**config.mk**
```make
export PLATFORM = ihp-sg13g2
export DESIGN_NAME = cpu_bus_sequencer
export DESIGN_NICKNAME = d
export VERILOG_FILES = /design/src/rtl/cpu_bus_sequencer.sv
export SDC_FILE = /design/constraint.sdc
export NUM_CORES = 1
export LEC_CHECK = 0
export ABC_AREA = 1
export BUFFER_PORTS_ARGS = -buffer_cell sg13g2_buf_1
export CORE_MARGIN = 17
export CORE_UTILIZATION = 52
export DETAILED_ROUTE_END_ITERATION = 16
export HOLD_SLACK_MARGIN = 0.05
export PLACE_DENSITY = 0.8
export SYNTH_ARGS = -nofsm -noshare
export SYNTH_HDL_FRONTEND = slang
export SYNTH_SLANG_ARGS = --single-unit
export TNS_END_PERCENT = 50
```
**constraint.sdc**
```tcl
create_clock -name clock -period 2.35 [get_ports clock]
set_input_delay 0.47 -clock clock [delete_from_list [all_inputs] [get_ports clock]]
set_output_delay 0.47 -clock clock [all_outputs]
set_load 0.02 [all_outputs]
```
**src/rtl/cpu_bus_sequencer.sv**
```systemverilog
// Eight-phase multiplexed CPU bus front end (A1 A2 A3 M1 M2 X1 X2 X3) with halt/resume.
// Every output is registered; its next value is decoded from the next phase and the next latched request.
module cpu_bus_sequencer #(
    parameter int unsigned DATA_W    = 4,
    parameter int unsigned RAM_BANKS = 4,
    parameter int unsigned BANK_W    = 2
) (
    input  logic                   clock,
    input  logic                   reset,
    input  logic                   halt,
    input  logic [3*DATA_W-1:0]    addr,
    input  logic [BANK_W-1:0]      bank_sel,
    input  logic                   io_req,
    input  logic                   wr_req,
    input  logic [DATA_W-1:0]      wr_data,
    input  logic [DATA_W-1:0]      data_i,
    output logic [DATA_W-1:0]      data_o,
    output logic                   data_en,
    output logic                   sync,
    output logic                   rom_cmd,
    output logic [RAM_BANKS-1:0]   ram_cmd_n,
    output logic [2*DATA_W-1:0]    opcode,
    output logic                   instr_valid,
    output logic [DATA_W-1:0]      rd_data,
    output logic                   rd_valid,
    output logic                   halted
);

    localparam int unsigned ADDR_W = 3 * DATA_W;
    localparam int unsigned OP_W   = 2 * DATA_W;

    typedef enum logic [3:0] {
        HLT, A1, A2, A3, M1, M2, X1, X2, X3
    } phase_e;

    phase_e phase, phase_next;

    logic [ADDR_W-1:0]    addr_q,  addr_next;
    logic [BANK_W-1:0]    bank_q,  bank_next;
    logic                 io_q,    io_next;
    logic                 wr_q,    wr_next;
    logic [DATA_W-1:0]    wdata_q, wdata_next;

    logic [OP_W-1:0]      opcode_next;
    logic [DATA_W-1:0]    rd_data_next;
    logic [DATA_W-1:0]    data_o_next;
    logic                 data_en_next;
    logic                 sync_next;
    logic                 cmd_active;
    logic                 rom_cmd_next;
    logic [RAM_BANKS-1:0] ram_cmd_n_next;
    logic                 instr_valid_next;
    logic                 rd_valid_next;
    logic                 halted_next;

    // Phase sequencing, request latch, capture paths and next-output decode
    always_comb begin
        phase_next       = phase;
        addr_next        = addr_q;
        bank_next        = bank_q;
        io_next          = io_q;
        wr_next          = wr_q;
        wdata_next       = wdata_q;
        opcode_next      = opcode;
        rd_data_next     = rd_data;
        data_o_next      = '0;
        data_en_next     = 1'b0;
        sync_next        = 1'b0;
        cmd_active       = 1'b0;
        rom_cmd_next     = 1'b0;
        ram_cmd_n_next   = '1;
        instr_valid_next = 1'b0;
        rd_valid_next    = 1'b0;
        halted_next      = 1'b0;

        case (phase)
            HLT:     phase_next = halt ? HLT : X3;
            A1:      phase_next = A2;
            A2:      phase_next = A3;
            A3:      phase_next = M1;
            M1:      phase_next = M2;
            M2:      phase_next = X1;
            X1:      phase_next = X2;
            X2:      phase_next = X3;
            X3:      phase_next = halt ? HLT : A1;
            default: phase_next = HLT;
        endcase

        // The request for a cycle is taken only as it starts; later input changes are ignored
        if (phase == X3 && phase_next == A1) begin
            addr_next  = addr;
            bank_next  = bank_sel;
            io_next    = io_req;
            wr_next    = wr_req;
            wdata_next = wr_data;
        end

        if (phase == M1) opcode_next[OP_W-1:DATA_W] = data_i;
        if (phase == M2) opcode_next[DATA_W-1:0]    = data_i;
        if (phase == X2 && !wr_q) rd_data_next = data_i;

        case (phase_next)
            A1: begin
                data_en_next = 1'b1;
                data_o_next  = addr_next[DATA_W-1:0];
            end
            A2: begin
                data_en_next = 1'b1;
                data_o_next  = addr_next[2*DATA_W-1:DATA_W];
            end
            A3: begin
                data_en_next = 1'b1;
                data_o_next  = addr_next[3*DATA_W-1:2*DATA_W];
                cmd_active   = 1'b1;
            end
            M2:  cmd_active       = io_next;
            X1:  instr_valid_next = 1'b1;
            X2: begin
                if (wr_next) begin
                    data_en_next = 1'b1;
                    data_o_next  = wdata_next;
                end
            end
            X3: begin
                sync_next = 1'b1;
                // Only a real X2 read earns a pulse, not the X3 that follows HLT
                rd_valid_next = (phase == X2) && !wr_q;
            end
            HLT:     halted_next = 1'b1;
            default: ;
        endcase

        rom_cmd_next = cmd_active;
        // Out-of-range banks match no line, leaving only the ROM strobe
        for (int b = 0; b < RAM_BANKS; b++) begin
            if (cmd_active && bank_next == BANK_W'(b)) ram_cmd_n_next[b] = 1'b0;
        end
    end

    // Phase register
    always_ff @(posedge clock) begin
        if (reset) phase <= HLT;
        else       phase <= phase_next;
    end

    // Latched request, captured data and registered outputs
    always_ff @(posedge clock) begin
        if (reset) begin
            addr_q      <= '0;
            bank_q      <= '0;
            io_q        <= 1'b0;
            wr_q        <= 1'b0;
            wdata_q     <= '0;
            opcode      <= '0;
            rd_data     <= '0;
            data_o      <= '0;
            data_en     <= 1'b0;
            sync        <= 1'b0;
            rom_cmd     <= 1'b0;
            ram_cmd_n   <= '1;
            instr_valid <= 1'b0;
            rd_valid    <= 1'b0;
            halted      <= 1'b1;
        end else begin
            addr_q      <= addr_next;
            bank_q      <= bank_next;
            io_q        <= io_next;
            wr_q        <= wr_next;
            wdata_q     <= wdata_next;
            opcode      <= opcode_next;
            rd_data     <= rd_data_next;
            data_o      <= data_o_next;
            data_en     <= data_en_next;
            sync        <= sync_next;
            rom_cmd     <= rom_cmd_next;
            ram_cmd_n   <= ram_cmd_n_next;
            instr_valid <= instr_valid_next;
            rd_valid    <= rd_valid_next;
            halted      <= halted_next;
        end
    end

endmodule

```
# After elaboration in Yosys (flattened, before gate mapping)
# Cells that the tools add are included.
[totals]
register_bits = 50
inputBits = 27
out_inout_bits = 26
wordCells = 68
[op_classes]
eq_ne = 18
muxes = 20
n_bitwise = 1
reduce_logical = 12
[ops]
columns = ["operator", "count"]
rows = [
  ["$pmux W4 S9", 1],
  ["$eq A4 B3 Y1 const B", 7],
  ["$eq A4 B2 Y1 const B", 4],
  ["$pmux W4 S4", 1],
  ["$mux W12", 1],
  ["$mux W4", 3],
  ["$mux W1", 11],
  ["$eq A4 B1 Y1 const B", 2],
  ["$eq A4 B4 Y1 const B", 2],
  ["$logic_not A4 Y1", 2],
  ["$logic_and A1 B1 Y1", 6],
  ["$eq A2 B2 Y1 const B", 2],
  ["$pmux W1 S2", 2],
  ["$reduce_or A3 Y1", 1],
  ["$eq A2 B1 Y1 const B", 1],
  ["$logic_not A2 Y1", 1],
  ["$mux W2", 1],
  ["$reduce_or A2 Y1", 1],
  ["$logic_not A1 Y1", 1],
  ["$not A1 Y1", 1],
]

# Depth between registers and ports, before layout
# Gate-level depths: netlist (run 1).
[depth]
ltp_word = 8
mapped_depth = 9
mapped_depth_nobuf = 8

# Worst setup path before layout (run 1)
# No wires, ideal clock.
[synth_timing]
kind = "input -> register"
start = "in halt"
end = "reg ram_cmd_n[2]"
setup_time_ps = 134
arrival_time_ps = 1214
t_required_ps = 2216
path_slack_ps = 1002
cell_stages = 6
path_buffers = 1
path_cell_list = "nor3_2 -> nand2_2 -> buf_4 -> o21ai_1 -> and2_1 -> nand3_1"
[synth_between]
elab_chain_cells = 8
word_cells_on_any_way = 13
cone_classes = "4 x eq/ne; 7 x mux; 2 x reduce/logical"
[synth_lines]
columns = ["element", "line", "source"]
rows = [
  ["start: declaration", "10", "input logic halt,"],
  ["$mux W1 / $mux W4 (equally long branches)", "85, 77", ""],
  ["$pmux W4 S9 (*)", "76", "case (phase)"],
  ["$eq A4 B1 Y1", "90", "if (phase == X3 && phase_next == A1) begin"],
  ["$logic_and A1 B1 Y1", "90", ""],
  ["$mux W1 / $mux W2 (equally long branches)", "90", ""],
  ["$pmux W1 S2 / $eq A2 B2 Y1 (equally long branches)", "102, 136", ""],
  ["$logic_and A1 B1 Y1 (*)", "136", "if (cmd_active && bank_next == BANK_W'(b)) ram_cmd_n_next[b] = 1'b0;"],
  ["$mux W1 (*)", "136", ""],
  ["end signal: assignment", "176", "ram_cmd_n <= ram_cmd_n_next;"],
  ["end: declaration", "21", "output logic [RAM_BANKS-1:0] ram_cmd_n,"],
]
# Every way passes the cells marked *; elsewhere a longest branch is shown, timed or not.
# A chain may end at the register's enable or synchronous reset.

# Final worst setup path (run 1)
[layout_timing]
start = "in halt"
end = "reg data_o[0]"
[layout_between]
elab_chain_cells = 7
word_cells_on_any_way = 13
cone_classes = "4 x eq/ne; 8 x mux; 1 x reduce/logical"
[layout_lines]
columns = ["element", "line", "source"]
rows = [
  ["$mux W1 / $mux W4 (equally long branches)", "85, 77", ""],
  ["$pmux W4 S9 (*)", "76", ""],
  ["$eq A4 B1 Y1", "90, 102", ""],
  ["$logic_and A1 B1 Y1", "90", ""],
  ["$mux W4 / $mux W1 (equally long branches)", "90", ""],
  ["$mux W4", "119", "if (wr_next) begin"],
  ["$pmux W4 S4 (*)", "102", "case (phase_next)"],
  ["end signal: assignment", "172", "data_o <= data_o_next;"],
  ["end: declaration", "17", "output logic [DATA_W-1:0] data_o,"],
]
# Marks and branches as above.

==> results of run 1 <==
==> stage by stage <==
stage	util [%]	worst slack, ns
global route	69.0	0.899
finish	69.0	1.00
floorplan	-	1.00
global placement	66.8	0.851
detailed placement	66.8	0.771
CTS	69.0	1.00
==> where the power goes <==
| part | switching (mW) | internal [mW] | total, mW |
|---|---|---|---|
| Clock | 0.165 | 0.145 | 0.310 |
| Combinational | 0.0619 | 0.0310 | 0.0930 |
| Sequential | 0.00510 | 1.05 | 1.05 |
==> sequential cells by signal, indices dropped and copies added (netlist names) <==
signal and cells:
io_q 1, wdata_q 4, rd_data 4, wr_q 1
rom_cmd 1, rd_valid 1, phase 4, opcode 8
ram_cmd_n 4, data_en 1, instr_valid 1, addr_q 8
halted 1, data_o 4, bank_q 2
==> cell usage after synthesis <==
cell type | number | area, µm²
nor2b_1 | 4 | 36.3
and3_1 | 8 | 102
a21oi_2 | 1 | 14.5
nor3_1 | 4 | 36.3
nand3b_1 | 4 | 50.8
nor4_1 | 1 | 10.9
nor2_2 | 1 | 10.9
buf_4 | 1 | 14.5
buf_1 | 4 | 29.0
a21oi_1 | 21 | 191
tiehi | 1 | 7.26
nand3_1 | 21 | 191
buf_2 | 1 | 9.07
dfrbpq_1 | 45 | 2200
and2_1 | 7 | 63.5
nand2b_1 | 7 | 63.5
nand2_1 | 26 | 189
nor2_1 | 12 | 87.1
nand2_2 | 1 | 10.9
inv_1 | 36 | 196
nor3_2 | 1 | 16.3
o21ai_1 | 21 | 191
==> routing by layer <==
metal	vias to the layer above	GRT usage [%]	wire, µm
Metal2	718	18.1	3770
Metal1	951	-	-
Metal3	20	10.2	2790
Metal5	-	0	0
Metal4	0	0	65
==> cells by family after synthesis <==
group / after synthesis / share of synthesized area (%)
AOI/OAI and AO/OA: 43 / 10.6
DFF: 45 / 59.2
and+or+nand+nor: 97 / 23.3
buffers and inverters: 42 / 6.68
other: 1 / 0.195
==> worst max-delay path, cell delays in order <==
cell and delay (ns):
buf_1 0.06, nor3_2 0.12, nand2_2 0.13, buf_1 0.16
buf_1 0.17, o21ai_1 0.14, nand3_1 0.11, a21oi_1 0.09
==> final timing paths <==
check	from	end	slack, ns	cells after the start
setup / recovery	halt	data_o[0]	1.00	8
hold / removal	opcode[5]	opcode[5]	0.29	2
hold reg to reg	opcode[5]	opcode[5]	0.29	2
setup reg to reg	phase[3]	data_o[3]	1.03	7
==> final cells by class <==
class / instances / area, µm²
multi-input cells: 140 / 1260
clock buffers: 9 / 131
repair buffers: 64 / 464
tie cells: 45 / 327
fillers: 347 / 2070
inverters: 36 / 196
flip-flops and latches: 45 / 2200
clock inverters: 3 / 16.3
==> results_dict.tcl, run 1 <==
set metrics [dict create \
    avgSynthCellArea_um2 16.3 \
    cts.sinks 45 \
    num_tap_cells 0 \
    power.density_nw_per_um2 317 \
    drt_iter0_drc 56 \
    synth_seq_cells 45 \
    max_slew_margin_pct 82.7 \
    critPathKind "primary input to flip-flop" \
    grt_pass1_wl_um 10500 \
    max_clock_freq_ghz 0.743 \
    cts_buffers 9 \
    hold_class "flip-flop to flip-flop" \
    leakage_nw 144 \
    core-area_um2 6670 \
    cts_tree "done" \
    synthToLayoutAreaGrowth_pct 23.6 \
    cts_max_path_buffers 2 \
    ioPinCount 53 \
    syn_area_um2 3720 \
    final_nets 368 \
    yosysWarnings 1 \
    fin_setup_tns_ns 0 \
    fin_area_um2 4600 \
    dp_hpwl_um 5360 \
    wl_um 6630 \
    maxSlewViolCount 0 \
    drv_fanout 0 \
    synth.distinct_cells 22 \
    clkTransAtPathRegs_ns 0.05 \
    clock-root-buffer "buf_4" \
    vias 1689 \
    finalSetupViolations 0 \
    avgRoutedWirePerCell_um 19.4 \
    fin_crit_sh_pct 57.3 \
    drc 0 \
    viasPerCell 4.94 \
    grt_usage_pct 6.83 \
    n_antenna_cell 0 \
    die_width_um 119 \
    dpl_cell_area_um2 4450 \
    ant_nets 0 \
    ir_worst_vdd_mv 4.79 \
    yosysSeqAreaShare_pct 59.2 \
    overflow 0 \
    antenna_found_initial 0 \
    grt_max_degree 9 \
    layout_commonest_cell "buf_1" \
    rsz0062_at_grt "no" \
    drt_pass1_iterations 4 \
    die-area_um2 14100 \
    period_needed_ns 1.35 \
    io_buffers 52 \
    cts_resized 0 \
    arrival_ns 1.44 \
    synthesis.instances 228 \
    clock-skew-final_ns 0.00397 \
    placedCellCount 330 \
    ctsHoldBuffers 0 \
    drive_gt1_share_pct 3.80 \
    hold-worst-slack_ns 0.291 \
    finalPower_mw 1.46 \
    final_cells 342 \
    final_cell_mix "buf_1 (64), dfrbpq_1 (45), tiehi (45)" \
    htreeDepth 3 \
    fp.dieH_um 119 \
    required_ns 2.44 \
    start_util_pct 55.8 \
    rows 21 \
    status "finished, final reports clean" \
    cap_violations 0 \
    place_congestion 0.464 \
    grt_pass1_vias 1715 \
    cp_max_fo 8 \
    critPathLaunchType "primary input" \
    worst_pin_slew_ns 0.434 \
    insertion_delay_ns 0.22 \
    hold_viol 0 \
    cts_setup_buffers 0 \
    end_kind "flip-flop" \
]
(Power assumes the default switching activity.)
==> run 2: changes to the inputs <==
clock period = 1.24 ns   (was 2.35 ns; I/O delays follow)
==> run 2 against run 1 <==
Effect of this change: via count increased by 2.1%; global-route usage rose by 0.16 points; flip-flop and latch count unchanged; count of clock-buffer cells in the layout unchanged; cell count increased by 4.4%; worst hold slack worse by 0.023 ns; sequential share of layout area decreased by 1.2 points; combinational power increased by 100%.
==> results_dict.tcl, run 2 (synthesized netlist as in run 1, its figures left out) <==
set metrics [dict create \
    hold_class "primary input to flip-flop" \
    wl_um 6720 \
    rows 21 \
    hold_viol 0 \
    viasPerCell 4.83 \
    ctsHoldBuffers 0 \
    num_tap_cells 0 \
    fill_cells 341 \
    vias 1724 \
    grt_usage_pct 6.99 \
    synthToLayoutAreaGrowth_pct 26.9 \
    hold-worst-slack_ns 0.267 \
    cts.sinks 45 \
    period_needed_ns 1.17 \
    start_util_pct 55.8 \
    insertion_delay_ns 0.22 \
    end_kind "flip-flop" \
    placedCellCount 338 \
    drt_iter0_drc 98 \
    dpl_cell_area_um2 4520 \
    worst_pin_slew_ns 0.198 \
    fin_area_um2 4720 \
    max_clock_freq_ghz 0.857 \
    antenna_found_initial 0 \
    r2r_slack_ns 0.07 \
    top_layer_used "Metal4" \
    wl_metal4_um 106 \
    wl_metal3_um 2850 \
    cts_buffers 9 \
    finalSetupViolations 0 \
    cp_slowest_cell "dfrbpq_1" \
    clock-skew-final_ns 0.00500 \
    n_antenna_cell 0 \
    status "finished, final reports clean" \
    layout_commonest_cell "buf_1" \
    finish.utilization_pct 70.8 \
    ir_worst_vdd_mv 8.98 \
    ioPinCount 53 \
    place_congestion 0.468 \
    grt_pass1_wl_um 11000 \
    fin_crit_sh_pct 94.1 \
    drc 0 \
    fp.dieH_um 119 \
    arrival_ns 1.26 \
    io_buffers 52 \
    final_nets 383 \
    grt_pass1_vias 1826 \
    final_cells 357 \
    overflow 0 \
    required_ns 1.33 \
    clkTransAtPathRegs_ns 0.04 \
    biggestRegsByFlops "addr_q (8), opcode (8)" \
    rsz0062_at_grt "no" \
    avgRoutedWirePerCell_um 18.8 \
    drive_gt1_share_pct 5.60 \
    dp_hpwl_um 5400 \
    critPathLaunchType "flip-flop" \
    cp_slowest_stage_delay_ns 0.23 \
    critPathKind "flip-flop to flip-flop" \
    ant_nets 0 \
    final_cell_mix "buf_1 (74), tiehi (45), dfrbpq_1 (43)" \
    cp_max_fo 8 \
    max_slew_margin_pct 92.1 \
    fin_setup_tns_ns 0 \
    cts_tree "done" \
    cts_max_path_buffers 2 \
    path_cells "nor3_2 > nand2_2 > buf_1 > buf_2 > a21oi_2 > nand3_1 > a21oi_1" \
    clock-root-buffer "buf_4" \
    grt_max_degree 9 \
    drt_pass1_iterations 4 \
    maxSlewViolCount 0 \
    core-area_um2 6670 \
    cap_violations 0 \
    leakage_nw 138 \
    power.density_nw_per_um2 587 \
    wl_metal2_um 3760 \
    die_width_um 119 \
    htreeDepth 3 \
    drv_fanout 0 \
    die-area_um2 14100 \
]
[run 2: path summary, 6_finish.rpt]
| kind | from | end | cells past startpoint |
|---|---|---|---|
| setup / recovery | phase[0] | data_o[3] | 7 |
| hold / removal | data_i[0] | rd_data[0] | 3 |
| setup reg to reg | phase[0] | data_o[3] | 7 |
| hold reg to reg | rd_data[3] | rd_data[3] | 2 |
[run 2: through the flow]
step	setup slack [ns]	total power, mW
after CTS	0.0804	2.78
after global routing	0.00265	2.87
after floorplan	0.112	2.14
after global placement	0.0977	2.20
after detailed placement	0.0389	2.20
final	0.0733	2.77
[run 2: metal layers]
metal / up-vias / global-route usage (%)
Metal3: 20 / 10.6
Metal4: 0 / 0
Metal5: - / 0
Metal2: 719 / 18.4
Metal1: 985 / -
[run 2: where the power goes]
group	internal, mW	total (mW)	switching [mW]
combinational	0.0662	0.188	0.121
sequential	1.99	2.00	0.00964
clock	0.274	0.585	0.310
[run 2: layout make-up]
type	instances	area [µm²]	share of cell area (%)
clock buffer	9	131	2.77
inverter	36	196	4.15
clock inverter	3	16.3	0.346
tie	45	327	6.92
multi-input combinational	140	1260	26.7
sequential	45	2210	46.8
timing repair buffer	79	582	12.3
[run 2: timing repair]
action,CTS,global route
endpoints found under the setup margin,0,6
gates resized for setup,0,3
setup buffers,0,7
[run 2: critical path: cells and delay by family, from the launching register on]
kind | cells | cell delay [ns]
buffers and inverters | 2 | 0.22
AOI/OAI and AO/OA | 2 | 0.23
and+or+nand+nor | 3 | 0.37
DFF | 1 | 0.23
==> run 3: changes to the inputs <==
CORE_UTILIZATION = 53   (was 52)
PLACE_DENSITY = 0.81   (was 0.8)
RECOVER_POWER = 100   (was unset)
==> run 3 against run 2 <==
Effect of this change: power shrank 0.40%; flip-flop and latch count stayed put; sequential share of layout area is 0.23 points higher; count of clock-buffer cells in the layout stayed put; register-to-register slack gained 0.04 ns; largest cell class unchanged; first-iteration DRC count decreased by 28%; setup slack better by 0.037 ns; non-clock buffer count fell by 9; fmax is 3.2% higher.
==> results_dict.tcl, run 3 (synthesized netlist as in run 1, its figures left out) <==
set metrics [dict create \
    viasPerCell 4.83 \
    place_congestion 0.473 \
    r2r_cells 6 \
    biggestRegsByFlops "addr_q (8), opcode (8)" \
    grt_pass1_wl_um 10300 \
    hold_viol 0 \
    cp_slowest_cell "dfrbpq_1" \
    cts_buffers 9 \
    preCtsSetupSlack_ns 0.0453 \
    worst_pin_slew_ns 0.245 \
    vias 1682 \
    fp.dieH_um 118 \
    drv_fanout 0 \
    critPathKind "flip-flop to flip-flop" \
    die-area_um2 13900 \
    fin_area_um2 4690 \
    hold_depth 2 \
    cts_setup_buffers 0 \
    rows 21 \
    grt_pass1_vias 1770 \
    max_slew_margin_pct 90.2 \
    cts_max_path_buffers 2 \
    drt_iter0_drc 71 \
    final_cells 348 \
    finish.utilization_pct 70.8 \
    end_kind "flip-flop" \
    antenna_found_initial 0 \
    rsz0062_at_grt "yes" \
    cap_violations 0 \
    hold-worst-slack_ns 0.189 \
    placedCellCount 336 \
    dp_hpwl_um 5190 \
    drt_pass1_iterations 4 \
    layout_commonest_cell "buf_1" \
    io_buffers 52 \
    cpMostUsedCell "o21ai_1" \
    cts_tree "done" \
    htreeDepth 3 \
    drive_gt1_share_pct 6.32 \
    synthToLayoutAreaGrowth_pct 26.0 \
    n_antenna_cell 0 \
    num_tap_cells 0 \
    setup_ws_ns 0.110 \
    final_nets 374 \
    clkTransAtPathRegs_ns 0.04 \
    finalSetupViolations 0 \
    reg2reg_from "phase[0]" \
    fin_crit_sh_pct 91.1 \
    avgRoutedWirePerCell_um 18.1 \
    cp_slowest_stage_delay_ns 0.23 \
    wl_um 6300 \
    overflow 0 \
    die_width_um 118 \
    leakage_nw 138 \
    ioPinCount 53 \
    period_needed_ns 1.13 \
    status "finished, final reports clean" \
    final_cell_mix "buf_1 (62), dfrbpq_1 (45), tiehi (45)" \
    required_ns 1.35 \
    critPathLaunchType "flip-flop" \
    max_clock_freq_ghz 0.885 \
    arrival_ns 1.24 \
    drc 0 \
    r2r_end "rom_cmd" \
    clock-skew-final_ns 0.00364 \
    start_util_pct 56.2 \
    fin_setup_tns_ns 0 \
    hold_start "reset" \
    finalPower_mw 2.76 \
    min_to "phase[3]" \
    r2r_slack_ns 0.11 \
    path_cells "nor3_2 > nand2_2 > buf_2 > o21ai_1 > o21ai_1 > and2_1" \
    dpl_cell_area_um2 4540 \
    core-area_um2 6630 \
    grt_max_degree 9 \
    ant_nets 0 \
    cp_max_fo 8 \
    ctsHoldBuffers 0 \
    grt_usage_pct 6.72 \
    cts.sinks 45 \
    insertion_delay_ns 0.22 \
    power.density_nw_per_um2 588 \
    ir_worst_vdd_mv 8.48 \
    hold_class "primary input to flip-flop" \
    maxSlewViolCount 0 \
    fill_cells 340 \
    clock-root-buffer "buf_4" \
]
-- run 3: cell types whose count changed in the layout (fill, tap and decap cells not counted), sizes merged --
cell and change:
buf -9
-- run 3: critical path: cells and delay by family, from the launching register on --
| kind | cells | cell delay (ns) |
|---|---|---|
| AOI/OAI and AO/OA | 2 | 0.27 |
| buffers and inverters | 1 | 0.14 |
| DFF | 1 | 0.23 |
| and+or+nand+nor | 3 | 0.37 |
-- run 3: final cells by class --
type / count / area [µm²] / share of cell area, %
clock buffers: 9 / 131 / 2.78
tie cells: 45 / 327 / 6.96
multi-input cells: 140 / 1270 / 27.0
clock inverters: 3 / 16.3 / 0.348
inverters: 36 / 196 / 4.18
repair buffers: 70 / 552 / 11.8
flip-flops and latches: 45 / 2200 / 47.0
-- run 3: report_power, final --
| group | switching [mW] | total, mW | internal, mW |
|---|---|---|---|
| clock network | 0.302 | 0.576 | 0.274 |
| logic | 0.117 | 0.186 | 0.0684 |
| registers | 0.00969 | 2.00 | 1.99 |
-- run 3: metal layers --
layer	routed length, µm	GRT usage (%)	vias to the layer above
Metal1	-	-	970
Metal2	3580	17.8	685
Metal3	2600	10.0	27
Metal4	117	0	0
Metal5	0	0	-
-- run 3: how the worst max path moves through the flow --
stage	start	endpoint	slack, ns	cells after the start
CTS	phase[0]	rom_cmd	0.09	6
detailed placement	halt	rom_cmd	0.05	7
global route	phase[3]	rom_cmd	-0.0004	7
global placement	halt	data_o[3]	0.06	8
floorplan	phase[3]	ram_cmd_n[2]	0.11	7
finish	phase[0]	rom_cmd	0.11	6
-- run 3: repair_timing --
| item | 4_1_cts | 5_1_grt |
|---|---|---|
| endpoints found under the setup margin | 0 | 6 |
| gates resized for setup | 0 | 3 |
| hold endpoints to repair | 0 | 0 |
